Note: the PDK is modified. The flow below ran on IHP SG13G2 with a modified .lib file, in which the cells' delays, pin capacitances and power were randomly rescaled. The results are therefore not those of the original IHP SG13G2. The other PDK files (.lef, .gds, wire RC) are unchanged.

$ cat config.mk
export PLATFORM = ihp-sg13g2
export DESIGN_NAME = jtag_tap_driver_flat
export DESIGN_NICKNAME = d
export VERILOG_FILES = /design/src/rtl/jtag_tap_driver_if.sv /design/src/rtl/jtag_tap_driver.sv /design/src/flat_wrapper.sv
export SDC_FILE = /design/constraint.sdc
export NUM_CORES = 1
export LEC_CHECK = 0
export BUFFER_PORTS_ARGS = -buffer_cell sg13g2_buf_2
export CORE_MARGIN = 20
export CORE_UTILIZATION = 61
export CTS_CLUSTER_DIAMETER = 120
export DETAILED_ROUTE_END_ITERATION = 12
export LIB_FILES = /design/modified/sg13g2_stdcell_typ_1p20V_25C.lib
export PLACE_DENSITY = 0.95
export SLEW_MARGIN = 10
export SYNTH_ARGS = -nofsm -noshare
export SYNTH_HDL_FRONTEND = slang
export SYNTH_SLANG_ARGS = --single-unit
$ cat constraint.sdc
create_clock -name clock -period 10.35 [get_ports clock]
set_input_delay 2.07 -clock clock [delete_from_list [all_inputs] [get_ports clock]]
set_output_delay 2.07 -clock clock [all_outputs]
set_load 0.05 [all_outputs]
$ cat src/rtl/jtag_tap_driver_if.sv
// Command/response handshake between a JTAG scan requester (master) and
// the jtag_tap_driver (slave).
interface jtag_tap_driver_if #(
  parameter int unsigned MAX_BITS = 64
);
  logic                cmd_valid;
  logic                cmd_ready;
  logic [1:0]          cmd_op;
  logic [6:0]          cmd_len;
  logic [MAX_BITS-1:0] cmd_data;
  logic                rsp_valid;
  logic                rsp_ready;
  logic [MAX_BITS-1:0] rsp_data;

  modport master (
    output cmd_valid, cmd_op, cmd_len, cmd_data, rsp_ready,
    input  cmd_ready, rsp_valid, rsp_data
  );

  modport slave (
    input  cmd_valid, cmd_op, cmd_len, cmd_data, rsp_ready,
    output cmd_ready, rsp_valid, rsp_data
  );
endinterface

$ cat src/rtl/jtag_tap_driver.sv
// JTAG initiator: walks the target TAP from Run-Test/Idle through reset, IR/DR
// scans or idle TCK cycles, one command at a time, returning captured TDO bits.
module jtag_tap_driver #(
  parameter int unsigned TCK_HALF = 4,
  parameter int unsigned MAX_BITS = 64
) (
  input  logic             clock,
  input  logic             reset,
  jtag_tap_driver_if.slave bus,
  output logic             jtag_TCK,
  output logic             jtag_TMS,
  output logic             jtag_TDI,
  input  logic             jtag_TDO
);

  localparam int unsigned     HC_W    = (TCK_HALF > 1) ? $clog2(TCK_HALF) : 1;
  localparam logic [HC_W-1:0] HC_LAST = HC_W'(TCK_HALF - 1);
  localparam logic [6:0]      LEN_MAX = 7'(MAX_BITS);

  typedef enum logic [1:0] {S_IDLE, S_RUN, S_RESP} state_e;
  typedef enum logic [1:0] {P_PRE, P_SHIFT, P_POST} phase_e;

  state_e              state_q, state_d;
  phase_e              phase_q, phase_d;
  logic [3:0]          step_q, step_d;
  logic [6:0]          bit_q, bit_d;
  logic [HC_W-1:0]     hc_q, hc_d;
  logic                tck_q, tck_d, tms_q, tms_d, tdi_q, tdi_d;
  logic                cmd_ready_q, cmd_ready_d, rsp_valid_q, rsp_valid_d;
  logic [MAX_BITS-1:0] rsp_q, rsp_d, data_q, data_d;
  logic [5:0]          pre_tms_q, pre_tms_d;
  logic [3:0]          pre_len_q, pre_len_d;
  logic [6:0]          n_q, n_d;
  logic                scan_q, scan_d, post_q, post_d;

  logic [6:0]          len_c;
  logic [5:0]          dec_pre_tms, cur_pre_tms;
  logic [3:0]          dec_pre_len, cur_pre_len;
  logic [6:0]          dec_n, cur_n;
  logic                dec_scan, dec_post, cur_scan, cur_post;
  logic [MAX_BITS-1:0] cur_data;
  phase_e              sk_phase;
  logic [3:0]          sk_step;
  logic [6:0]          sk_bit;
  logic                sk_done, sk_tms, sk_tdi;
  logic                accept, tck_edge, tck_rise, tck_fall;

  // Command shape: a TMS prefix, N shift/idle cycles, then an optional 1,0 tail.
  always_comb begin : decode
    len_c       = (bus.cmd_len > LEN_MAX) ? LEN_MAX : bus.cmd_len;
    dec_pre_tms = '0;
    dec_pre_len = '0;
    dec_n       = len_c;
    dec_scan    = 1'b0;
    dec_post    = 1'b0;
    case (bus.cmd_op)
      2'd0: begin
        dec_pre_tms = 6'b011111;
        dec_pre_len = 4'd6;
        dec_n       = '0;
      end
      2'd1: begin
        dec_pre_tms = (len_c != '0) ? 6'b000011 : 6'b001011;
        dec_pre_len = 4'd4;
        dec_scan    = 1'b1;
        dec_post    = 1'b1;
      end
      2'd2: begin
        dec_pre_tms = (len_c != '0) ? 6'b000001 : 6'b000101;
        dec_pre_len = 4'd3;
        dec_scan    = 1'b1;
        dec_post    = 1'b1;
      end
      default: ;
    endcase
  end

  // At accept the fresh command is used directly; afterwards its registered copy.
  always_comb begin : cur_cfg
    if (state_q == S_IDLE) begin
      cur_pre_tms = dec_pre_tms;
      cur_pre_len = dec_pre_len;
      cur_n       = dec_n;
      cur_scan    = dec_scan;
      cur_post    = dec_post;
      cur_data    = bus.cmd_data;
    end else begin
      cur_pre_tms = pre_tms_q;
      cur_pre_len = pre_len_q;
      cur_n       = n_q;
      cur_scan    = scan_q;
      cur_post    = post_q;
      cur_data    = data_q;
    end
  end

  // Next TCK cycle position, skipping empty phases, and its TMS/TDI values.
  always_comb begin : seek
    sk_phase = phase_q;
    sk_step  = step_q;
    sk_bit   = bit_q;
    sk_done  = 1'b0;
    if (state_q == S_IDLE) begin
      sk_phase = P_PRE;
      sk_step  = '0;
      sk_bit   = '0;
    end else if (phase_q == P_SHIFT) begin
      sk_bit = 7'(bit_q + 7'd1);
    end else begin
      sk_step = 4'(step_q + 4'd1);
    end
    if (sk_phase == P_PRE && sk_step >= cur_pre_len) begin
      sk_phase = P_SHIFT;
      sk_bit   = '0;
    end
    if (sk_phase == P_SHIFT && sk_bit >= cur_n) begin
      sk_phase = P_POST;
      sk_step  = '0;
    end
    if (sk_phase == P_POST && (!cur_post || sk_step >= 4'd2)) sk_done = 1'b1;
    case (sk_phase)
      P_PRE:   sk_tms = |(cur_pre_tms & (6'd1 << sk_step));
      P_SHIFT: sk_tms = cur_scan && (sk_bit == 7'(cur_n - 7'd1));
      default: sk_tms = (sk_step == 4'd0);
    endcase
    sk_tdi = (sk_phase == P_SHIFT) && cur_scan &&
             (|(cur_data & (MAX_BITS'(1) << sk_bit)));
  end

  assign accept   = (state_q == S_IDLE) && cmd_ready_q && bus.cmd_valid;
  assign tck_edge = (state_q == S_RUN) && (hc_q == HC_LAST);
  assign tck_rise = tck_edge && !tck_q;
  assign tck_fall = tck_edge && tck_q;

  always_ff @(posedge clock or posedge reset) begin : state_reg
    if (reset) state_q <= S_IDLE;
    else       state_q <= state_d;
  end

  always_comb begin : next_state
    state_d = state_q;
    case (state_q)
      S_IDLE:  if (accept) state_d = sk_done ? S_RESP : S_RUN;
      S_RUN:   if (tck_fall && sk_done) state_d = S_RESP;
      S_RESP:  if (bus.rsp_ready) state_d = S_IDLE;
      default: state_d = S_IDLE;
    endcase
  end

  always_comb begin : outputs
    cmd_ready_d = (state_d == S_IDLE);
    rsp_valid_d = (state_d == S_RESP);
    phase_d     = phase_q;
    step_d      = step_q;
    bit_d       = bit_q;
    hc_d        = hc_q;
    tck_d       = tck_q;
    tms_d       = tms_q;
    tdi_d       = tdi_q;
    rsp_d       = rsp_q;
    data_d      = data_q;
    pre_tms_d   = pre_tms_q;
    pre_len_d   = pre_len_q;
    n_d         = n_q;
    scan_d      = scan_q;
    post_d      = post_q;
    if (accept) begin
      pre_tms_d = dec_pre_tms;
      pre_len_d = dec_pre_len;
      n_d       = dec_n;
      scan_d    = dec_scan;
      post_d    = dec_post;
      data_d    = bus.cmd_data;
      rsp_d     = '0;
      hc_d      = '0;
      phase_d   = sk_phase;
      step_d    = sk_step;
      bit_d     = sk_bit;
      if (!sk_done) begin
        tms_d = sk_tms;
        tdi_d = sk_tdi;
      end
    end
    if (state_q == S_RUN) begin
      hc_d = tck_edge ? '0 : HC_W'(hc_q + 1'b1);
      if (tck_rise) begin
        tck_d = 1'b1;
        if (phase_q == P_SHIFT && scan_q)
          rsp_d = rsp_q | (MAX_BITS'(jtag_TDO) << bit_q);
      end
      // Falling edge closes the TCK cycle and sets up the next one.
      if (tck_fall) begin
        tck_d   = 1'b0;
        phase_d = sk_phase;
        step_d  = sk_step;
        bit_d   = sk_bit;
        tdi_d   = 1'b0;
        if (!sk_done) begin
          tms_d = sk_tms;
          tdi_d = sk_tdi;
        end
      end
    end
  end

  always_ff @(posedge clock or posedge reset) begin : regs
    if (reset) begin
      phase_q     <= P_PRE;
      step_q      <= '0;
      bit_q       <= '0;
      hc_q        <= '0;
      tck_q       <= 1'b0;
      tms_q       <= 1'b1;
      tdi_q       <= 1'b0;
      cmd_ready_q <= 1'b0;
      rsp_valid_q <= 1'b0;
      rsp_q       <= '0;
      data_q      <= '0;
      pre_tms_q   <= '0;
      pre_len_q   <= '0;
      n_q         <= '0;
      scan_q      <= 1'b0;
      post_q      <= 1'b0;
    end else begin
      phase_q     <= phase_d;
      step_q      <= step_d;
      bit_q       <= bit_d;
      hc_q        <= hc_d;
      tck_q       <= tck_d;
      tms_q       <= tms_d;
      tdi_q       <= tdi_d;
      cmd_ready_q <= cmd_ready_d;
      rsp_valid_q <= rsp_valid_d;
      rsp_q       <= rsp_d;
      data_q      <= data_d;
      pre_tms_q   <= pre_tms_d;
      pre_len_q   <= pre_len_d;
      n_q         <= n_d;
      scan_q      <= scan_d;
      post_q      <= post_d;
    end
  end

  assign bus.cmd_ready = cmd_ready_q;
  assign bus.rsp_valid = rsp_valid_q;
  assign bus.rsp_data  = rsp_q;
  assign jtag_TCK      = tck_q;
  assign jtag_TMS      = tms_q;
  assign jtag_TDI      = tdi_q;

endmodule

$ cat src/flat_wrapper.sv
// flat-port wrapper written by rule: the top's interface ports become plain ports
module jtag_tap_driver_flat 
#(
  parameter int unsigned TCK_HALF = 4,
  parameter int unsigned MAX_BITS = 64
)
  (clock, reset, jtag_TCK, jtag_TMS, jtag_TDI, jtag_TDO, bus_cmd_valid, bus_cmd_op, bus_cmd_len, bus_cmd_data, bus_rsp_ready, bus_cmd_ready, bus_rsp_valid, bus_rsp_data);
  jtag_tap_driver_if #(.MAX_BITS(MAX_BITS)) bus_i ();
  input  logic clock;
  input  logic reset;
  output logic jtag_TCK;
  output logic jtag_TMS;
  output logic jtag_TDI;
  input  logic jtag_TDO;
  input wire logic [$bits(bus_i.cmd_valid)-1:0] bus_cmd_valid;
  input wire logic [$bits(bus_i.cmd_op)-1:0] bus_cmd_op;
  input wire logic [$bits(bus_i.cmd_len)-1:0] bus_cmd_len;
  input wire logic [$bits(bus_i.cmd_data)-1:0] bus_cmd_data;
  input wire logic [$bits(bus_i.rsp_ready)-1:0] bus_rsp_ready;
  output wire logic [$bits(bus_i.cmd_ready)-1:0] bus_cmd_ready;
  output wire logic [$bits(bus_i.rsp_valid)-1:0] bus_rsp_valid;
  output wire logic [$bits(bus_i.rsp_data)-1:0] bus_rsp_data;
  assign bus_i.cmd_valid = bus_cmd_valid;
  assign bus_i.cmd_op = bus_cmd_op;
  assign bus_i.cmd_len = bus_cmd_len;
  assign bus_i.cmd_data = bus_cmd_data;
  assign bus_i.rsp_ready = bus_rsp_ready;
  assign bus_cmd_ready = bus_i.cmd_ready;
  assign bus_rsp_valid = bus_i.rsp_valid;
  assign bus_rsp_data = bus_i.rsp_data;
  jtag_tap_driver #(.TCK_HALF(TCK_HALF), .MAX_BITS(MAX_BITS)) u_core (.clock(clock), .reset(reset), .bus(bus_i), .jtag_TCK(jtag_TCK), .jtag_TMS(jtag_TMS), .jtag_TDI(jtag_TDI), .jtag_TDO(jtag_TDO));
endmodule
$ cat ihp-sg13g2_excerpts/config.mk
# Some lines of ihp-sg13g2/config.mk
# The design's config.mk overrides what is set with ?=.
export DONT_USE_CELLS += \
sg13g2_lgcp_1 \
sg13g2_sighold \
sg13g2_slgcp_1 \
sg13g2_dfrbp_2
export IO_PLACER_V ?= Metal2
export IO_PLACER_H ?= Metal3
export CORE_MARGIN ?= 17.5
export PLACE_DENSITY ?= 0.65
export MIN_ROUTING_LAYER    ?= Metal2
export MAX_ROUTING_LAYER    ?= Metal5
$ cat ihp-sg13g2_excerpts/tech.lef
# Some lines of ihp-sg13g2/lef/sg13g2_tech.lef
LAYER Metal1
  TYPE ROUTING ;
  DIRECTION HORIZONTAL ;
  PITCH 0.42 ;
  WIDTH 0.16 ;
END Metal1
LAYER Metal2
  TYPE ROUTING ;
  DIRECTION VERTICAL ;
  PITCH 0.48 ;
  WIDTH 0.20 ;
END Metal2
LAYER Metal3
  TYPE ROUTING ;
  DIRECTION HORIZONTAL ;
  PITCH 0.42 ;
  WIDTH 0.20 ;
END Metal3
LAYER Metal4
  TYPE ROUTING ;
  DIRECTION VERTICAL ;
  PITCH 0.48 ;
  WIDTH 0.20 ;
END Metal4
LAYER Metal5
  TYPE ROUTING ;
  DIRECTION HORIZONTAL ;
  PITCH 0.42 ;
  WIDTH 0.20 ;
END Metal5
# Some lines of ihp-sg13g2/lef/sg13g2_stdcell.lef
SITE CoreSite
  CLASS CORE ;
  SIZE 0.48 BY 3.78 ;
END CoreSite
$ cat ihp-sg13g2_excerpts/setRC.tcl
# Some lines of ihp-sg13g2/setRC.tcl
# Resistance in kohm and capacitance in pF, per um of wire. Final timing uses extracted values instead.
set_layer_rc -layer Metal2 -resistance 2.53519E-03 -capacitance 1.69121E-04
set_layer_rc -layer Metal3 -resistance 1.54329E-03 -capacitance 1.82832E-04
set_layer_rc -layer Metal4 -resistance 6.31424E-04 -capacitance 1.66454E-04
set_layer_rc -layer Metal5 -resistance 6.84051E-04 -capacitance 8.57431E-05
set_wire_rc -signal -resistance 2.07259E-03 -capacitance 1.73072E-04
set_wire_rc -clock -resistance 2.48603E-03 -capacitance 1.44812E-04
$ cat ihp-sg13g2_excerpts/modified/cells.lib
/* modified .lib: these are not the original PDK's values */
/* An excerpt, not the whole library; the values are the modified ones that the flow read. It holds,
   for a selection of cell families, the type with the most instances after synthesis of run 1. Some
   cells of the worst setup path after layout of run 1 are included. Delay tables are given for some
   arcs of that path, cut to the rows and columns near its slews and loads. Further tables are
   examples, with their first few index points only. Other cells, attributes and tables are omitted.
   */
/* /design/modified/sg13g2_stdcell_typ_1p20V_25C.lib (modified) */
library (sg13g2_stdcell_typ_1p20V_25C) {
  delay_model : table_lookup;
  capacitive_load_unit (1,pf);
  leakage_power_unit : "1pW";
  time_unit : "1ns";
  voltage_unit : "1V";
  input_threshold_pct_fall : 50;
  input_threshold_pct_rise : 50;
  nom_voltage : 1.2;
  output_threshold_pct_fall : 50;
  output_threshold_pct_rise : 50;
  slew_lower_threshold_pct_fall : 20;
  slew_lower_threshold_pct_rise : 20;
  slew_upper_threshold_pct_fall : 80;
  slew_upper_threshold_pct_rise : 80;
  power_lut_template (POWER_7x7ds1) {
    variable_1 : input_transition_time;
    variable_2 : total_output_net_capacitance;
  }
  lu_table_template (TIMING_DELAY_7x7ds1) {
    variable_1 : input_net_transition;
    variable_2 : total_output_net_capacitance;
  }
  power_lut_template (passive_POWER_7x1ds1) {
    variable_1 : input_transition_time;
  }
  cell (sg13g2_a21oi_1) {
    area : 9.072;
    cell_leakage_power : 293.061;
    pin (Y) {
      direction : "output";
      function : "!((A1*A2)+B1)";
      max_capacitance : 0.3;
      timing () {
        related_pin : "A1";
        timing_sense : negative_unate;
        timing_type : combinational;
        cell_rise (TIMING_DELAY_7x7ds1) {
          index_1 ("0.0186, 0.0966, 0.174");
          index_2 ("0.001, 0.0234, 0.039");
          values ( \
            "0.0379973, 0.144749, 0.217676", \
            "0.0588447, 0.171041, 0.244311", \
            "0.0702566, 0.193146, 0.267349" \
          );
        }
      }
    }
    pin (A1) {
      direction : "input";
      capacitance : 0.00316462;
      rise_capacitance : 0.00313522;
      fall_capacitance : 0.00319402;
    }
    pin (A2) {
      direction : "input";
      capacitance : 0.00320196;
      rise_capacitance : 0.00325061;
      fall_capacitance : 0.00315332;
    }
    pin (B1) {
      direction : "input";
      capacitance : 0.0030222;
      rise_capacitance : 0.00309624;
      fall_capacitance : 0.00294818;
    }
  }
  cell (sg13g2_and2_1) {
    area : 9.072;
    cell_leakage_power : 273.844;
    pin (X) {
      direction : "output";
      function : "(A*B)";
      max_capacitance : 0.3;
      timing () {
        related_pin : "A";
        timing_sense : positive_unate;
        timing_type : combinational;
        cell_rise (TIMING_DELAY_7x7ds1) {
          index_1 ("0.0186, 0.0966");
          index_2 ("0.001, 0.0234");
          values ( \
            "0.0609937, 0.124275", \
            "0.0906082, 0.154785" \
          );
        }
      }
    }
    pin (A) {
      direction : "input";
      capacitance : 0.00211032;
      rise_capacitance : 0.00211183;
      fall_capacitance : 0.00210881;
    }
    pin (B) {
      direction : "input";
      capacitance : 0.00210498;
      rise_capacitance : 0.00214928;
      fall_capacitance : 0.00206067;
    }
  }
  cell (sg13g2_buf_1) {
    area : 7.2576;
    cell_leakage_power : 252.626;
    pin (X) {
      direction : "output";
      function : "A";
      max_capacitance : 0.3;
    }
    pin (A) {
      direction : "input";
      capacitance : 0.00226339;
      rise_capacitance : 0.00229273;
      fall_capacitance : 0.00223405;
    }
  }
  cell (sg13g2_buf_2) {
    area : 9.072;
    pin (X) {
      direction : "output";
      function : "A";
      max_capacitance : 0.6;
      timing () {
        related_pin : "A";
        timing_sense : positive_unate;
        timing_type : combinational;
        cell_fall (TIMING_DELAY_7x7ds1) {
          index_1 ("0.0186, 0.0966");
          index_2 ("0.001, 0.0468");
          values ( \
            "0.0683734, 0.137276", \
            "0.109008, 0.179367" \
          );
        }
      }
    }
    pin (A) {
      direction : "input";
      capacitance : 0.00261926;
      rise_capacitance : 0.002663;
      fall_capacitance : 0.00257552;
    }
  }
  cell (sg13g2_dfrbpq_1) {
    area : 48.9888;
    cell_leakage_power : 1378.39;
    pin (Q) {
      direction : "output";
      function : "IQ";
      max_capacitance : 0.3;
      timing () {
        related_pin : "CLK";
        timing_sense : non_unate;
        timing_type : rising_edge;
        cell_rise (TIMING_DELAY_7x7ds1) {
          index_1 ("0.0186, 0.0966, 0.174");
          index_2 ("0.001, 0.0234");
          values ( \
            "0.192264, 0.272514", \
            "0.238476, 0.319433", \
            "0.270049, 0.350857" \
          );
        }
      }
    }
    pin (CLK) {
      direction : "input";
      capacitance : 0.00227114;
      rise_capacitance : 0.00243487;
      fall_capacitance : 0.00208012;
      internal_power () {
        rise_power (passive_POWER_7x1ds1) {
          index_1 ("0.0186, 0.0966, 0.174");
          values ( \
            "0.0134771, 0.0130058, 0.013038" \
          );
        }
      }
    }
    pin (D) {
      direction : "input";
      capacitance : 0.00116409;
      rise_capacitance : 0.00115581;
      fall_capacitance : 0.00117237;
    }
    pin (RESET_B) {
      direction : "input";
      capacitance : 0.00417106;
      rise_capacitance : 0.0041792;
      fall_capacitance : 0.00416427;
    }
    ff (IQ,IQN) {
      clear : "RESET_B'";
      clocked_on : "CLK";
      next_state : "D";
    }
  }
  cell (sg13g2_inv_1) {
    area : 5.4432;
    cell_leakage_power : 159.398;
    pin (Y) {
      direction : "output";
      function : "!(A)";
      max_capacitance : 0.3;
      timing () {
        related_pin : "A";
        timing_sense : negative_unate;
        timing_type : combinational;
        cell_rise (TIMING_DELAY_7x7ds1) {
          index_1 ("0.0186, 0.0966, 0.174");
          index_2 ("0.001, 0.0234, 0.039");
          values ( \
            "0.0273511, 0.112913, 0.170422", \
            "0.0529784, 0.169414, 0.229215", \
            "0.0657809, 0.21417, 0.280945" \
          );
        }
      }
    }
    pin (A) {
      direction : "input";
      capacitance : 0.00229396;
      rise_capacitance : 0.00233536;
      fall_capacitance : 0.00225257;
    }
  }
  cell (sg13g2_mux2_1) {
    area : 18.144;
    cell_leakage_power : 500.068;
    pin (X) {
      direction : "output";
      function : "(!S*A0)+(S*A1)";
      max_capacitance : 0.3;
      timing () {
        related_pin : "A0";
        timing_sense : positive_unate;
        timing_type : combinational;
        cell_rise (TIMING_DELAY_7x7ds1) {
          index_1 ("0.0186, 0.0966");
          index_2 ("0.001, 0.0234, 0.039");
          values ( \
            "0.0964255, 0.182619, 0.236797", \
            "0.13977, 0.226369, 0.280665" \
          );
        }
      }
      internal_power () {
        related_pin : "S";
        rise_power (POWER_7x7ds1) {
          index_1 ("0.0186, 0.0966, 0.174");
          index_2 ("0.001, 0.0234");
          values ( \
            "0.00925831, 0.00964652", \
            "0.00916514, 0.00953366", \
            "0.00913331, 0.00942962" \
          );
        }
      }
    }
    pin (A0) {
      direction : "input";
      capacitance : 0.00228005;
      rise_capacitance : 0.00231487;
      fall_capacitance : 0.00224523;
    }
    pin (A1) {
      direction : "input";
      capacitance : 0.00236538;
      rise_capacitance : 0.00240006;
      fall_capacitance : 0.0023307;
    }
    pin (S) {
      direction : "input";
      capacitance : 0.00414125;
      rise_capacitance : 0.0041792;
      fall_capacitance : 0.0041033;
    }
  }
  cell (sg13g2_nand2_1) {
    area : 7.2576;
    cell_leakage_power : 128.368;
    pin (Y) {
      direction : "output";
      function : "!(A*B)";
      max_capacitance : 0.3;
      timing () {
        related_pin : "A";
        timing_sense : negative_unate;
        timing_type : combinational;
        cell_fall (TIMING_DELAY_7x7ds1) {
          index_1 ("0.0186, 0.0966");
          index_2 ("0.001, 0.0234");
          values ( \
            "0.0337672, 0.139039", \
            "0.0592829, 0.185471" \
          );
        }
      }
    }
    pin (A) {
      direction : "input";
      capacitance : 0.00225103;
      rise_capacitance : 0.00228356;
      fall_capacitance : 0.00221849;
    }
    pin (B) {
      direction : "input";
      capacitance : 0.00232293;
      rise_capacitance : 0.0024149;
      fall_capacitance : 0.00223096;
    }
  }
  cell (sg13g2_nor2_1) {
    area : 7.2576;
    cell_leakage_power : 199.846;
    pin (Y) {
      direction : "output";
      function : "!(A+B)";
      max_capacitance : 0.3;
      timing () {
        related_pin : "A";
        timing_sense : negative_unate;
        timing_type : combinational;
        cell_rise (TIMING_DELAY_7x7ds1) {
          index_1 ("0.0186, 0.0966");
          index_2 ("0.001, 0.0234, 0.039");
          values ( \
            "0.049079, 0.202313, 0.307354", \
            "0.0767644, 0.238727, 0.344122" \
          );
        }
      }
    }
    pin (A) {
      direction : "input";
      capacitance : 0.00240214;
      rise_capacitance : 0.00237962;
      fall_capacitance : 0.00242465;
    }
    pin (B) {
      direction : "input";
      capacitance : 0.00230606;
      rise_capacitance : 0.00236429;
      fall_capacitance : 0.00224782;
    }
  }
  cell (sg13g2_o21ai_1) {
    area : 9.072;
    cell_leakage_power : 207.69;
    pin (Y) {
      direction : "output";
      function : "!((A1+A2)*B1)";
      max_capacitance : 0.3;
      timing () {
        related_pin : "A2";
        timing_sense : negative_unate;
        timing_type : combinational;
        cell_rise (TIMING_DELAY_7x7ds1) {
          index_1 ("0.0186, 0.0966, 0.174");
          index_2 ("0.001, 0.0234, 0.039");
          values ( \
            "0.0625777, 0.231509, 0.346398", \
            "0.0940502, 0.269631, 0.384896", \
            "0.11614, 0.306871, 0.422604" \
          );
        }
      }
      internal_power () {
        related_pin : "B1";
        rise_power (POWER_7x7ds1) {
          index_1 ("0.0186, 0.0966, 0.174");
          index_2 ("0.001, 0.0234");
          values ( \
            "0.00191602, 0.00249704", \
            "0.0017425, 0.00223001", \
            "0.00191025, 0.00206635" \
          );
        }
      }
    }
    pin (A1) {
      direction : "input";
      capacitance : 0.00354013;
      rise_capacitance : 0.00363739;
      fall_capacitance : 0.00344287;
    }
    pin (A2) {
      direction : "input";
      capacitance : 0.00350763;
      rise_capacitance : 0.00370392;
      fall_capacitance : 0.00331134;
    }
    pin (B1) {
      direction : "input";
      capacitance : 0.00337011;
      rise_capacitance : 0.0034646;
      fall_capacitance : 0.00327562;
    }
  }
  cell (sg13g2_or2_1) {
    area : 9.072;
    cell_leakage_power : 232.088;
    pin (X) {
      direction : "output";
      function : "(A+B)";
      max_capacitance : 0.3;
    }
    pin (A) {
      direction : "input";
      capacitance : 0.00209844;
      rise_capacitance : 0.00209041;
      fall_capacitance : 0.00210646;
    }
    pin (B) {
      direction : "input";
      capacitance : 0.00195255;
      rise_capacitance : 0.00199662;
      fall_capacitance : 0.00190848;
    }
  }
  cell (sg13g2_or4_1) {
    area : 14.5152;
    pin (X) {
      direction : "output";
      function : "(A+B+C+D)";
      max_capacitance : 0.3;
      timing () {
        related_pin : "D";
        timing_sense : positive_unate;
        timing_type : combinational;
        cell_rise (TIMING_DELAY_7x7ds1) {
          index_1 ("0.0186, 0.0966, 0.174");
          index_2 ("0.001, 0.0234, 0.039");
          values ( \
            "0.0488548, 0.105305, 0.14226", \
            "0.0803636, 0.137601, 0.174698", \
            "0.10024, 0.158681, 0.195691" \
          );
        }
      }
    }
    pin (A) {
      direction : "input";
      capacitance : 0.00219967;
      rise_capacitance : 0.00221087;
      fall_capacitance : 0.00218848;
    }
    pin (B) {
      direction : "input";
      capacitance : 0.00212258;
      rise_capacitance : 0.00215241;
      fall_capacitance : 0.00209275;
    }
    pin (C) {
      direction : "input";
      capacitance : 0.00209473;
      rise_capacitance : 0.00213806;
      fall_capacitance : 0.00205141;
    }
    pin (D) {
      direction : "input";
      capacitance : 0.00202495;
      rise_capacitance : 0.00211358;
      fall_capacitance : 0.00193631;
    }
  }
  cell (sg13g2_xnor2_1) {
    area : 14.5152;
    cell_leakage_power : 360.319;
    pin (Y) {
      direction : "output";
      function : "!(A^B)";
      max_capacitance : 0.3;
      timing () {
        related_pin : "A";
        timing_sense : non_unate;
        timing_type : combinational;
        cell_rise (TIMING_DELAY_7x7ds1) {
          index_1 ("0.0186, 0.0966, 0.174");
          index_2 ("0.001, 0.0234");
          values ( \
            "0.056028, 0.192007", \
            "0.0843959, 0.22514", \
            "0.102019, 0.253758" \
          );
        }
      }
    }
    pin (A) {
      direction : "input";
      capacitance : 0.00483474;
      rise_capacitance : 0.00486328;
      fall_capacitance : 0.0048062;
    }
    pin (B) {
      direction : "input";
      capacitance : 0.00437595;
      rise_capacitance : 0.00439426;
      fall_capacitance : 0.00435763;
    }
  }
}
# results with the modified .lib
# Yosys cells after proc, flatten, opt, wreduce, memory -nomap -nowiden
# Cells that the tools add are included.
[op_classes]
n_bitwise = 3
shift = 3
addsub = 4
mux = 56
magnitude_cmp = 4
n_reduce_logical = 29
eq_ne = 11
[op_table]
columns = ["operator", "count"]
rows = [
  ["$mux 64", 5],
  ["$and 64x64->64", 1],
  ["$or 64x64->64", 1],
  ["$reduce_or 64->1", 1],
  ["$shl 1x7->64", 1],
  ["$shl 1x7->64 const A", 1],
  ["$mux 7", 9],
  ["$mux 4", 8],
  ["$mux 2", 13],
  ["$pmux 6 s3", 1],
  ["$mux 1", 15],
  ["$logic_and 1x1->1", 13],
  ["$eq 2x1->1 const B", 5],
  ["$eq 2x2->1 const B", 5],
  ["$logic_not 2->1", 5],
  ["$pmux 3 s3", 1],
  ["$add 7x1->7 const B", 1],
  ["$eq 7x7->1", 1],
  ["$ge 7x7->1", 1],
  ["$gt 7x7->1 const B", 1],
  ["$reduce_bool 7->1", 1],
  ["$sub 7x1->7 const B", 1],
  ["$and 6x6->6", 1],
  ["$mux 6", 1],
  ["other kinds (15)", 17],
]
[word_totals]
register_bits = 168
word_cells = 126
output_inout_bits = 69

# Logic depth before layout (Yosys ltp)
# Gate-level depths: netlist of run 1.
[logic_depth]
word_depth = 18
depth_mapped = 14
depth_no_buf = 9

# Worst setup path before layout of run 1
# OpenSTA, ideal clock, no wires.
[synth_path]
path_type = "input to register"
startpoint = "input bus_cmd_op[1]"
endpoint = "register u_core.tms_q, in the netlist u_core.jtag_TMS"
setup_slack_ns = 6.761
path_stages = 11
required_time_ns = 10.190
arrival_time_ns = 3.429
setup_ns = 0.160
path_buffers = 3
cell_sequence = "buf_1 > nor2_1 > buf_1 > nor4_1 > nand2b_1 > nand4_1 > a221oi_1 > or4_1 > buf_4 > nand4_1 > o21ai_1"
[synth_between]
elab_chain_len = 18
elab_cells_between_ends = 42
cone_classes = "1 x add/sub; 3 x order compare; 6 x eq/ne; 1 x shift; 19 x mux; 1 x bitwise; 11 x reduce/logical"
[synth_rtl]
columns = ["item", "line", "text"]
rows = [
  ["from (decl)", "flat_wrapper.sv:16", "input wire logic [$bits(bus_i.cmd_op)-1:0] bus_cmd_op;"],
  ["$eq 2x2->1, or another cell as far along", "jtag_tap_driver.sv:56", "case (bus.cmd_op)"],
  ["$pmux 3 s3", "jtag_tap_driver.sv:56", ""],
  ["$mux 4", "jtag_tap_driver.sv:80", "if (state_q == S_IDLE) begin"],
  ["$ge 4x4->1", "jtag_tap_driver.sv:112", "if (sk_phase == P_PRE && sk_step >= cur_pre_len) begin"],
  ["$logic_and 1x1->1", "jtag_tap_driver.sv:112", ""],
  ["$mux 7 or $mux 2 (tied branches)", "jtag_tap_driver.sv:112", ""],
  ["$ge 7x7->1 or $eq 2x1->1 (tied branches)", "jtag_tap_driver.sv:116", "if (sk_phase == P_SHIFT && sk_bit >= cur_n) begin"],
  ["$logic_and 1x1->1", "jtag_tap_driver.sv:116", ""],
  ["[2 not listed]", "--", ""],
  ["$logic_or 1x1->1 or $and 6x6->6 (tied branches)", "jtag_tap_driver.sv:120, jtag_tap_driver.sv:122", ""],
  ["$logic_and 1x1->1 or $reduce_or 6->1 (tied branches)", "jtag_tap_driver.sv:120, jtag_tap_driver.sv:122", ""],
  ["$mux 1 or $pmux 1 s2 (tied branches)", "jtag_tap_driver.sv:120, jtag_tap_driver.sv:121", ""],
  ["$mux 1", "jtag_tap_driver.sv:179", "if (!sk_done) begin"],
  ["$mux 1", "jtag_tap_driver.sv:167", "if (accept) begin"],
  ["$mux 1", "jtag_tap_driver.sv:198", "if (!sk_done) begin"],
  ["$mux 1", "jtag_tap_driver.sv:192", "if (tck_fall) begin"],
  ["$mux 1 *", "jtag_tap_driver.sv:184", "if (state_q == S_RUN) begin"],
  ["to (signal assigned)", "jtag_tap_driver.sv:230", "tms_q <= tms_d;"],
  ["to (decl)", "jtag_tap_driver.sv:28", "logic tck_q, tck_d, tms_q, tms_d, tdi_q, tdi_d;"],
]
# Every way passes the cells marked *; elsewhere a longest branch is shown, timed or not.
# A chain may end at the register's enable or synchronous reset.

# Worst setup path after layout of run 1
[layout_path]
startpoint = "input bus_cmd_op[1]"
endpoint = "register u_core.step_q[3]"
[layout_between]
elab_chain_len = 12
elab_cells_between_ends = 18
cone_classes = "2 x order compare; 3 x eq/ne; 10 x mux; 3 x reduce/logical"
[layout_rtl]
columns = ["item", "line", "text"]
rows = [
  ["$eq 2x2->1, or another cell as far along", "jtag_tap_driver.sv:56", ""],
  ["$pmux 3 s3", "jtag_tap_driver.sv:56", ""],
  ["$mux 4", "jtag_tap_driver.sv:80", ""],
  ["$ge 4x4->1", "jtag_tap_driver.sv:112", ""],
  ["$logic_and 1x1->1", "jtag_tap_driver.sv:112", ""],
  ["$mux 7 or $mux 2 (tied branches)", "jtag_tap_driver.sv:112", ""],
  ["$ge 7x7->1 or $eq 2x1->1 (tied branches)", "jtag_tap_driver.sv:116", ""],
  ["$logic_and 1x1->1 *", "jtag_tap_driver.sv:116", ""],
  ["$mux 4 *", "jtag_tap_driver.sv:116", ""],
  ["$mux 4", "jtag_tap_driver.sv:167", ""],
  ["$mux 4", "jtag_tap_driver.sv:192", ""],
  ["$mux 4 *", "jtag_tap_driver.sv:184", ""],
  ["net u_core.step_d[3]", "jtag_tap_driver.sv:25", "logic [3:0] step_q, step_d;"],
  ["to (signal assigned)", "jtag_tap_driver.sv:226", "step_q <= step_d;"],
  ["to (decl)", "jtag_tap_driver.sv:25", ""],
]
# Mark *: on every way through the listed nets, which the timed path passes. The rest lies on a longest branch.

# Use of the excerpt's cells after synthesis of run 1
[synth_cells_by_type]
columns = ["cell_type", "count", "area_um2"]
rows = [
  ["dfrbpq_1", 164, 8034.2],
  ["nand2_1", 136, 987.0],
  ["o21ai_1", 113, 1025.1],
  ["mux2_1", 104, 1887.0],
  ["buf_1", 77, 558.8],
  ["nor2_1", 40, 290.3],
  ["a21oi_1", 36, 326.6],
  ["inv_1", 27, 147.0],
  ["xnor2_1", 19, 275.8],
  ["and2_1", 17, 154.2],
  ["buf_2", 9, 81.6],
  ["or2_1", 8, 72.6],
  ["or4_1", 5, 72.6],
  ["other types (19)", 220, 2699.1],
  ["all cells", 975, 16612.0],
]

# Worst setup path after layout of run 1, arc by arc
# Loads are pin plus wire capacitance. Wire resistance can move a delay away from a plain table lookup.
[layout_launch]
path_type = "input to register"
port_arrival_ns = 2.0700
[layout_arcs]
columns = ["cell_type", "arc", "edge_in_out", "input_wire_delay_ns", "input_transition_ns", "output_load_pF", "cell_delay_ns"]
rows = [
  ["buf_2", "A to X", "fall to fall", 0.0000, 0.0001, 0.0392, 0.1154],
  ["nor2_1", "A to Y", "fall to rise", 0.0009, 0.0805, 0.0148, 0.1693],
  ["buf_1", "A to X", "rise to rise", 0.0000, 0.1646, 0.0154, 0.1616],
  ["or4_1", "D to X", "rise to rise", 0.0002, 0.0819, 0.0197, 0.1219],
  ["nand2_1", "A to Y", "rise to fall", 0.0004, 0.0769, 0.0156, 0.1316],
  ["o21ai_1", "A2 to Y", "fall to rise", 0.0003, 0.1218, 0.0039, 0.1245],
  ["nand3_1", "C to Y", "rise to fall", 0.0000, 0.0943, 0.0096, 0.1525],
  ["nand2b_1", "A_N to Y", "fall to fall", 0.0001, 0.1192, 0.0104, 0.1584],
  ["or4_1", "A to X", "fall to fall", 0.0001, 0.0898, 0.0112, 0.2122],
  ["buf_1", "A to X", "fall to fall", 0.0001, 0.0569, 0.0322, 0.1616],
  ["nand4_1", "C to Y", "fall to rise", 0.0002, 0.1180, 0.0031, 0.0867],
  ["nand3_1", "C to Y", "rise to fall", 0.0000, 0.0698, 0.0020, 0.0898],
]
[layout_capture]
arrival_time_ns = 3.7579
required_time_ns = 10.6121
setup_slack_ns = 6.8541

# results with the modified .lib
==> metrics.md, run 1 <==
| Metric | Value |
|---|---|
| Antenna cells | `0` |
| Worst Hold Class | `reg -> reg` |
| CTS max path bufs | `3` |
| Die ar. | `42000 um2` |
| FF-to-FF path depth | `11` |
| Status | `complete, but fails checks` |
| Internal | `~2100 uW` |
| VDD IR max | `6.68 mV` |
| Setup violators final | `0` |
| Worst skew pair latency | `430 ps` |
| Register area share after synthesis | `48.4%` |
| Hold_ws | `343 ps` |
| Synthesized area | `approximately 17000 um2` |
| Area of the multi-input gates | `around 7700 um2` |
| Psw | `about 670 uW` |
| Crit-path slowest cell | `or4_1` |
| Failing checks | `max-fanout violations` |
| DR WL/cell | `34.2 um` |
| GRT Residual Overflow | `0` |
| Filler instances | `just under 1k` |
| Hold path depth | `2` |
| Largest delay share family, worst path | `simple AND/OR/NAND/NOR gates` |
| RSZ-0062 raised after global routing | `no` |
| Via count | `about 9k` |
| Yosys warning count | `1` |
| Post-DR vias/cell | `7.37` |
| PortBufs | `about 150` |
| WL Metal2 | `18700 um` |
| # Post-CTS Setup Buffers | `0` |
| Sequential power share | `51.8%` |
| Fin crit share | `approximately 34%` |
| Worst Tran Pin Value | `just over 600 ps` |
| Final Slew Violations | `0` |
| Seq cells post-synth | `164` |
| Initial antenna violation count | `0` |
| HP Start | `u_core.bus.rsp_data[20]` |
| MaxCap Viol Count | `0` |
| WP buf/inv | `3` |
| Switching portion of total power | `approximately 24%` |
| Crit path largest cell delay | `~210 ps` |
| Vias in the first global route | `about 8.5k` |
| Setup TNS | `0 ps` |
| Combinational Power Share | `a little over a quarter` |
| CP Capture Type | `register` |
| Tap Count | `0` |
| Drt first pass iters | `6` |
| First-pass GRT wire length | `61600 um` |
| CTS tree | `done` |
| Yosys cell types | `32` |
| Critical path, cell by cell | `buf_2 -> nor2_1 -> buf_1 -> or4_1 -> nand2_1 -> o21ai_1 -> nand3_1 -> nand2b_1 -> or4_1 -> buf_1 -> nand4_1 -> nand3_1` |
| CTS sink count | `around 160` |
| Mapped Nets | `1053` |
| Share of cells above drive strength 1 | `16.7%` |
| Power per Cell Area | `~140 nW/um2` |
| Fin crit period | `between 3000 and 4000 ps` |
| Initial Util | `about 64%` |
| Post-Synthesis Cells | `roughly 980` |
| Initial DRC Count | `a little under 700` |
| Mean Syn Cell Area | `about 17 um2` |
| TritonCTS Buffers | `~50` |
| IO Count | `roughly 150` |
| DRT antenna net count | `0` |
| Worst path depth | `12` |
| Area Overhead vs Synth | `17.2%` |
| Post-cts resize count | `0` |
| Clock-pin slew on the worst setup and hold paths | `30 ps` |
| Worst Path Required | `approximately 11000 ps` |
| Die W | `between 200 and 250 um` |
| Clock skew | `between 10 and 15 ps` |
| Hold_buf cts | `0` |
| Largest net degree at the start of global routing | `17` |
| Hold Violations, Final | `0` |
| GPL Wtd Cong | `~0.55` |
| Register area | `roughly 8000 um2` |
| CP Class | `in -> reg` |
| Slew margin rel. | `around three quarters` |
| Leakage power | `1.35 uW` |
| Reg-to-reg endpoint | `u_core.jtag_TDI` |
| Worst EP arrival | `3760 ps` |
| Total GRT Usage | `around 13%` |
| HPWL after DPL | `slightly below 30000 um` |
| Post-Route WL | `just over 40000 um` |
| Critical path startpoint category | `primary input` |
| Clk network pwr share | `between 20% and 30%` |
| Placement Rows | `42` |
| CTS Root Cell | `buf_8` |
| H-tree levels | `5` |
| Hold Path Sink | `u_core.bus.rsp_data[20]` |
| CP Max Fanout | `8` |
| Worst r2r src | `u_core.phase_q[0]` |
| Die height | `~200 um` |
| Final nets | `1261` |
| DR DRC count | `0` |
| Max-fanout violation count | `1` |
| Metal4 WL | `between 3000 and 4000 um` |
| R2R Setup Slk | `between 7000 and 8000 ps` |
| Core ar. | `26100 um2` |
| Fmax | `~290 MHz` |
| Metal3 WL post-DR | `between 15000 and 20000 um` |
[synthesized netlist by cell type, drive strengths merged]
cell type / number / share of area (%)
nand4: 27 / 1.8
a21oi: 36 / 2.0
nand2: 136 / 5.9
nor2: 40 / 1.7
nand3: 47 / 2.6
a21o: 13 / 0.99
nor3: 25 / 1.4
nor4: 14 / 1.0
or3: 3 / 0.23
nand3b: 2 / 0.15
o21ai: 113 / 6.2
and3: 6 / 0.46
nor2b: 12 / 0.66
nand2b: 13 / 0.71
and4: 9 / 0.79
mux2: 104 / 11
xor2: 3 / 0.26
or4: 5 / 0.44
a22oi: 18 / 1.2
and2: 17 / 0.93
inv: 27 / 0.88
a221oi: 13 / 1.1
or2: 8 / 0.44
mux4: 10 / 2.3
dfrbpq: 164 / 48
buf: 91 / 4.5
xnor2: 19 / 1.7
[metrics by stage]
step | total power [uW] | instances | utilization [%] | area, um2 | worst slack (ps)
2_1_floorplan | 1970 | 975 | - | 16600 | 4870
3_3_place_gp | 2090 | 1132 | 68.6 | 17900 | 6610
3_5_place_dp | 2120 | 1132 | 68.6 | 17900 | 6520
4_1_cts | 2730 | 1185 | 74.5 | 19500 | 6930
5_1_grt | 2840 | 1185 | 74.5 | 19500 | 6750
6_report | 2750 | 1185 | 74.5 | 19500 | 6850
[metal layers]
metal | up-vias | GRT usage [%] | part of all wire (%)
Metal1 | 3990 | - | -
Metal5 | - | 0 | 0.20
Metal2 | 4158 | 31.2 | 46
Metal4 | 20 | 1.34 | 9.2
Metal3 | 571 | 19.6 | 44
[flip-flops by register name (all words and copies together), names as in the netlist, 2 cells and up]
| name | count |
|---|---|
| u_core.bit_q | 7 |
| u_core.bus.rsp_data | 64 |
| u_core.data_q | 64 |
| u_core.hc_q | 2 |
| u_core.n_q | 7 |
| u_core.phase_q | 2 |
| u_core.pre_len_q | 2 |
| u_core.pre_tms_q | 5 |
| u_core.step_q | 4 |
[cell type report]
class | count | area share, %
clock buffer | 49 | 7.73
clock inverter | 4 | 0.112
sequential | 164 | 41.3
timing repair buffer | 248 | 10.6
multi-input combinational | 693 | 39.5
inverter | 27 | 0.755
[kinds of logic after synthesis]
family	Yosys count	share of synthesized area, %
muxes	114	13.7
buffers and inverters	118	5.34
and+or+nand+nor	364	19.3
AOI/OAI and AO/OA	193	11.4
xor gates and xnor gates	22	1.92
DFF	164	48.4
[how the worst max path moves through the flow]
| stage | startpoint | endpoint | slack, ps |
|---|---|---|---|
| floorplan | reset | u_core.bit_q[0] | 4870 |
| global placement | bus_cmd_op[1] | u_core.step_q[2] | 6610 |
| detailed placement | bus_cmd_op[1] | u_core.step_q[2] | 6520 |
| CTS | bus_cmd_op[1] | u_core.step_q[0] | 6930 |
| global route | bus_cmd_op[1] | u_core.step_q[0] | 6750 |
| finish | bus_cmd_op[1] | u_core.step_q[3] | 6850 |
[tightest hold or removal path, cell delays in order, from the launching register on]
cell      delay, ps
dfrbpq_1        210
nand2_1          40
o21ai_1          40
[cell usage in the layout, fill, tap and decap left out, types with 16 or more instances in the layout]
cell and instances:
dfrbpq_1 164, buf_2 146, nand2_1 136, o21ai_1 113, mux2_1 104, buf_1 102, nand3_1 47, nor2_1 40
a21oi_1 36, buf_8 33, inv_1 31, nand4_1 27, nor3_1 24, xnor2_1 19, a22oi_1 18, and2_1 17
buf_16 16
[power groups by stage]
stage                     Combinational (uW)  Sequential (uW)  Clock [uW]
after floorplan                          564             1410           0
after global placement                   669             1420           0
after detailed placement                 688             1430           0
after CTS                                705             1420         598
after global routing                     776             1440         627
final                                    724             1420         601
Power figures use the tool's default switching activity.
==> run 2, diff against run 1 <==
--- a/config.mk
+++ b/config.mk
@@ -7,11 +7,11 @@
 export LEC_CHECK = 0
 export BUFFER_PORTS_ARGS = -buffer_cell sg13g2_buf_2
 export CORE_MARGIN = 20
-export CORE_UTILIZATION = 61
+export CORE_UTILIZATION = 52
 export CTS_CLUSTER_DIAMETER = 120
 export DETAILED_ROUTE_END_ITERATION = 12
 export LIB_FILES = /design/modified/sg13g2_stdcell_typ_1p20V_25C.lib
-export PLACE_DENSITY = 0.95
+export PLACE_DENSITY = 0.87
 export SLEW_MARGIN = 10
 export SYNTH_ARGS = -nofsm -noshare
 export SYNTH_HDL_FRONTEND = slang
==> constraint.sdc (replaced) <==
create_clock -name clock -period 2.82 [get_ports clock]
set_input_delay 0.564 -clock clock [delete_from_list [all_inputs] [get_ports clock]]
set_output_delay 0.564 -clock clock [all_outputs]
set_load 0.05 [all_outputs]
# results with the modified .lib
==> run 2 against run 1 <==
  * The run still ends with max-fanout violations unresolved
  * Register-to-register slack got worse by 7300 ps
  * Worst setup slack got worse by 6500 ps
  * Utilization decreased by 11 points
  * Sequential power increased to 3.7 times the previous value
  * Flip-flop and latch count unchanged
  * Die area increased by 14%
  * Hold slack got worse by 13 ps
  * Cell count increased by 0.76%
  * Clock skew decreased by 3.9 ps
  * Power increased to 3.7 times the previous value
  * Clock power increased to 3.7 times the previous value
  * Global-route usage decreased by 1.8 points
  * Largest cell class unchanged
==> metrics.md, run 2 (synthesis results as in run 1) <==
| Metric | Value |
|---|---|
| Commonest non-fill, non-tap cell in the layout | `dfrbpq_1` |
| Placement Rows | `46` |
| Failing checks | `max-fanout violations` |
| Clock-pin slew on the worst setup and hold paths | `around 30 ps` |
| Hold_buf cts | `0` |
| Metal4 WL | `about 2300 um` |
| Worst skew pair latency | `around 420 ps` |
| Fin crit period | `2450 ps` |
| First-pass GRT wire length | `a little over 60000 um` |
| Worst EP arrival | `~2700 ps` |
| Hold Violations, Final | `0` |
| Area Overhead vs Synth | `17.7%` |
| Power per Cell Area | `a little over 500 nW/um2` |
| Setup TNS | `0 ps` |
| Core ar. | `a little over 30000 um2` |
| Post-DR vias/cell | `~7` |
| CTS max path bufs | `3` |
| Die W | `about 220 um` |
| Clock skew | `10.4 ps` |
| # Post-CTS Setup Buffers | `0` |
| Fin crit share | `between 80% and 90%` |
| Worst Tran Pin Value | `roughly 530 ps` |
| Most frequent cells in the layout | `dfrbpq_1, buf_2, nand2_1` |
| CTS Root Cell | `buf_8` |
| Drt first pass iters | `5` |
| HPWL after DPL | `a little over 30000 um` |
| Die height | `about 220 um` |
| Largest net degree at the start of global routing | `17` |
| DR DRC count | `0` |
| Final nets | `1270` |
| Critical path startpoint category | `register` |
| Dpl cells | `1141` |
| PortBufs | `~150` |
| Total GRT Usage | `between 10% and 20%` |
| CP Max Fanout | `8` |
| DR WL/cell | `33.1 um` |
| Share of cells above drive strength 1 | `around 17%` |
| Hold path depth | `3` |
| Uppermost routed layer | `Metal5` |
| Antenna cells | `0` |
| Worst Hold Class | `in -> reg` |
| RSZ-0062 raised after global routing | `no` |
| IO Count | `147` |
| TritonCTS Buffers | `between 40 and 50` |
| Vias in the first global route | `between 8k and 9k` |
| Worst setup margin | `about 370 ps` |
| Final Cell Area | `about 20000 um2` |
| WL Metal2 | `around 19000 um` |
| Post-cts resize count | `0` |
| Pre-CTS WS | `between 400 and 500 ps` |
| Post-Layout Cell Count | `between 1k and 1.5k` |
| Final Slew Violations | `0` |
| Post-DP Area | `about 18000 um2` |
| CTS sink count | `between 150 and 200` |
| Post-Route WL | `between 30000 and 40000 um` |
| Setup violators final | `0` |
| Via count | `8431` |
| VDD IR max | `~7.2 mV` |
| Status | `complete, but fails checks` |
| Die ar. | `about 48000 um2` |
| Metal3 WL post-DR | `approximately 18000 um` |
| CP Capture Type | `register` |
| Initial Util | `between 50% and 60%` |
| Worst Path Required | `about 3000 ps` |
| GPL Wtd Cong | `between 0.5 and 0.6` |
| Initial DRC Count | `536` |
| Max-fanout violation count | `1` |
| MaxCap Viol Count | `0` |
| Initial antenna violation count | `0` |
| CP Class | `reg -> reg` |
| Slew margin rel. | `just under 80%` |
| Tap Count | `0` |
| Filler instances | `about 1.5k` |
| Fmax | `between 400 and 500 MHz` |
| DRT antenna net count | `0` |
| H-tree levels | `5` |
| CTS tree | `done` |
| Leakage power | `just over 2 uW` |
| GRT Residual Overflow | `0` |
| Core Util, Final | `a little over three fifths` |
| FF-to-FF path depth | `12` |
run 2: cell count changes in the layout (fill, tap and decap cells not counted):
cell / previous run / this run
buf_1: 102 / 108
buf_8: 33 / 34
inv_2: 0 / 1
buf_2: 146 / 148
inv_1: 31 / 30
run 2: path summary, 6_finish.rpt:
check	end	start	slack [ps]
min reg2reg	u_core.bus.rsp_data[36]	u_core.bus.rsp_data[36]	340
max in group asynchronous	u_core.bus.rsp_data[34]	reset	1550
max	u_core.step_q[2]	u_core.phase_q[0]	370
min	u_core.data_q[16]	bus_cmd_data[16]	330
max reg2reg	u_core.step_q[2]	u_core.phase_q[0]	370
min in group asynchronous	u_core.data_q[24]	reset	470
run 2: metal layers:
metal | vias to the layer above | global-route usage, %
Metal2 | 3993 | 26.6
Metal5 | - | 0
Metal4 | 14 | 0.359
Metal3 | 411 | 17.5
Metal1 | 4013 | -
run 2: critical path: stages (launching register included):
cell      delay, ps
dfrbpq_1        330
nor2b_1         310
buf_1           200
buf_1           200
xnor2_1         240
a22oi_1          90
o21ai_1         110
a221oi_1         70
a221oi_1        190
or4_1           130
buf_1           180
nand4_1         170
o21ai_1          70
run 2: layout make-up:
type | count | area (um2) | area share [%]
flip-flops and latches | 164 | 8030 | 41.1
inverters | 27 | 149 | 0.761
multi-input cells | 693 | 7690 | 39.3
clock buffers | 49 | 1500 | 7.69
repair buffers | 257 | 2150 | 11.0
clock inverters | 4 | 21.8 | 0.111
run 2: through the flow:
stage / hold slack [ps] / power (uW)
floorplan: 322 / 7220
global placement: 326 / 7710
detailed placement: 332 / 7800
CTS: 303 / 10000
global route: 297 / 10400
finish: 330 / 10100
run 2: power by group:
part / internal (uW) / switching [uW]
Combinational: 1240 / 1390
Sequential: 4950 / 273
Clock: 1450 / 749
==> run 3, diff against run 2 <==
--- a/config.mk
+++ b/config.mk
@@ -5,11 +5,11 @@
 export SDC_FILE = /design/constraint.sdc
 export NUM_CORES = 1
 export LEC_CHECK = 0
-export BUFFER_PORTS_ARGS = -buffer_cell sg13g2_buf_2
 export CORE_MARGIN = 20
-export CORE_UTILIZATION = 52
-export CTS_CLUSTER_DIAMETER = 120
+export CORE_UTILIZATION = 57
+export CTS_CLUSTER_DIAMETER = 40
 export DETAILED_ROUTE_END_ITERATION = 12
+export DONT_BUFFER_PORTS = 1
 export LIB_FILES = /design/modified/sg13g2_stdcell_typ_1p20V_25C.lib
 export PLACE_DENSITY = 0.87
 export SLEW_MARGIN = 10
# results with the modified .lib
==> run 3 against run 2 <==
  * The run still ends with max-fanout violations unresolved
  * Flip-flop and latch count unchanged
  * Critical path depth is 2 lower
  * Combinational power shrank 5%
  * Clock power hardly changed
==> metrics.md, run 3 (synthesis results as in run 1) <==
| Metric | Value |
|---|---|
| CTS max path bufs | `3` |
| Metal3 WL post-DR | `17100 um` |
| Clock skew | `slightly above 7 ps` |
| Post-DR vias/cell | `7.47` |
| Internal | `between 7000 and 8000 uW` |
| First-pass GRT wire length | `~56000 um` |
| WP buf/inv | `1` |
| CP Capture Type | `register` |
| Placement Rows | `44` |
| Max-fanout violation count | `1` |
| Worst Tran Pin Value | `roughly 600 ps` |
| WL Metal2 | `between 15000 and 20000 um` |
| Worst Hold Class | `in -> reg` |
| Crit-path slowest cell | `xnor2_1` |
| Most frequent cells in the layout | `dfrbpq_1, nand2_1, o21ai_1` |
| Failing checks | `max-fanout violations` |
| Post-Route WL | `roughly 37000 um` |
| Fmax | `400 MHz` |
| Power per Cell Area | `between 500 and 600 nW/um2` |
| Via count | `between 7k and 8k` |
| Setup violators final | `0` |
| Dpl cells | `991` |
| H-tree levels | `5` |
| Final nets | `1120` |
| Hold_buf cts | `0` |
| Vias in the first global route | `between 7k and 8k` |
| Tap Count | `0` |
| Leakage power | `1.78 uW` |
| Core ar. | `~28000 um2` |
| Die W | `211 um` |
| Antenna cells | `0` |
| IO Count | `about 150` |
| PortBufs | `0` |
| Switching portion of total power | `approximately a quarter` |
| Metal4 WL | `~2000 um` |
| CP Class | `reg -> reg` |
| Clock-pin slew on the worst setup and hold paths | `roughly 30 ps` |
| CTS sink count | `~160` |
| Worst skew pair latency | `420 ps` |
| TritonCTS Buffers | `49` |
| HPWL after DPL | `about 29000 um` |
| Critical path, cell by cell | `nand3b_1 -> nor4_2 -> xnor2_1 -> nor2_1 -> o21ai_1 -> a221oi_1 -> or4_1 -> buf_1 -> nand4_1 -> nand3_1` |
| DR DRC count | `0` |
| Filler instances | `between 1k and 1.5k` |
| # Post-CTS Setup Buffers | `0` |
| Worst EP arrival | `roughly 2800 ps` |
| Fin crit share | `roughly nine tenths` |
| CTS Root Cell | `buf_8` |
| CTS tree | `done` |
| Psw | `about 2400 uW` |
| Final Slew Violations | `0` |
| Critical path startpoint category | `register` |
| Initial DRC Count | `579` |
| DR WL/cell | `35.7 um` |
| Tot Pwr | `about 10000 uW` |
| Commonest non-fill, non-tap cell in the layout | `dfrbpq_1` |
| Sequential power share | `between 50 and 60%` |
| GRT Residual Overflow | `0` |
| Initial Util | `slightly below 60%` |
| CP Max Fanout | `8` |
| Worst Path Required | `3080 ps` |
| Setup TNS | `0 ps` |
| VDD IR max | `roughly 5.9 mV` |
| Clk network pwr share | `between 20% and 30%` |
| Crit path largest cell delay | `370 ps` |
| Die ar. | `roughly 44000 um2` |
| Die height | `211 um` |
| Combinational Power Share | `between 20 and 30%` |
| Hold Violations, Final | `0` |
| DRT antenna net count | `0` |
| Slew margin rel. | `76.7%` |
| MaxCap Viol Count | `0` |
| Share of cells above drive strength 1 | `approximately 5.8%` |
| Largest net degree at the start of global routing | `17` |
| RSZ-0062 raised after global routing | `no` |
| Area Overhead vs Synth | `9.62%` |
| Drt first pass iters | `4` |
| Total GRT Usage | `11.0%` |
| Status | `complete, but fails checks` |
| Post-cts resize count | `0` |
| Initial antenna violation count | `0` |
| Largest delay share family, worst path | `simple AND/OR/NAND/NOR gates` |
| GPL Wtd Cong | `0.541` |
| Fin crit period | `between 2000 and 2500 ps` |
| Post-Layout Cell Count | `1044` |
-- run 3: cell types whose count changed in the layout (fill, tap and decap cells not counted) --
cell and change:
buf_4 +1, buf_2 -142, buf_1 -9
-- run 3: path summary, 6_finish.rpt --
check                                   from                      end  slack [ps]  cells after the start
setup / recovery           u_core.phase_q[0]         u_core.step_q[3]         320                     10
hold / removal                 bus_cmd_op[0]      u_core.pre_len_q[1]         240                      1
setup reg to reg           u_core.phase_q[0]         u_core.step_q[3]         320                     10
hold reg to reg                u_core.n_q[6]            u_core.n_q[6]         360                      2
max in group asynchronous              reset  u_core.bus.rsp_data[35]        1650                      4
min in group asynchronous              reset        u_core.data_q[11]         370                      1
-- run 3: cell type report --
cell class                 instances  area [um2]  area share (%)
clock buffer                      49        1500            8.26
timing repair buffer             107         811            4.45
clock inverter                     4        21.8           0.120
sequential                       164        8030            44.1
inverter                          27         149           0.817
multi-input combinational        693        7690            42.2
-- run 3: metal layers --
| layer | up-vias | share of wire, % | GRT usage [%] |
|---|---|---|---|
| Metal4 | 13 | 5.3 | 0.149 |
| Metal3 | 346 | 46 | 17.9 |
| Metal5 | - | 0.29 | 0 |
| Metal2 | 3720 | 48 | 27.1 |
| Metal1 | 3720 | - | - |
-- run 3: power by group through the flow --
stage               clock, uW  sequential, uW  combinational (uW)
floorplan                   0            5150                2070
CTS                      2190            5270                2450
global placement            0            5270                2380
global route             2290            5330                2700
finish                   2180            5270                2510
detailed placement          0            5290                2420
-- run 3: metrics by stage --
step / setup slack [ps] / hold WS [ps] / util [%] / instance area (um2)
6_report: 320 / 239 / 64.3 / 18200
5_1_grt: 179 / 204 / 64.3 / 18200
2_1_floorplan: 388 / 322 / - / 16600
3_5_place_dp: 413 / 350 / 58.9 / 16700
4_1_cts: 397 / 226 / 64.3 / 18200
3_3_place_gp: 525 / 345 / 58.9 / 16700
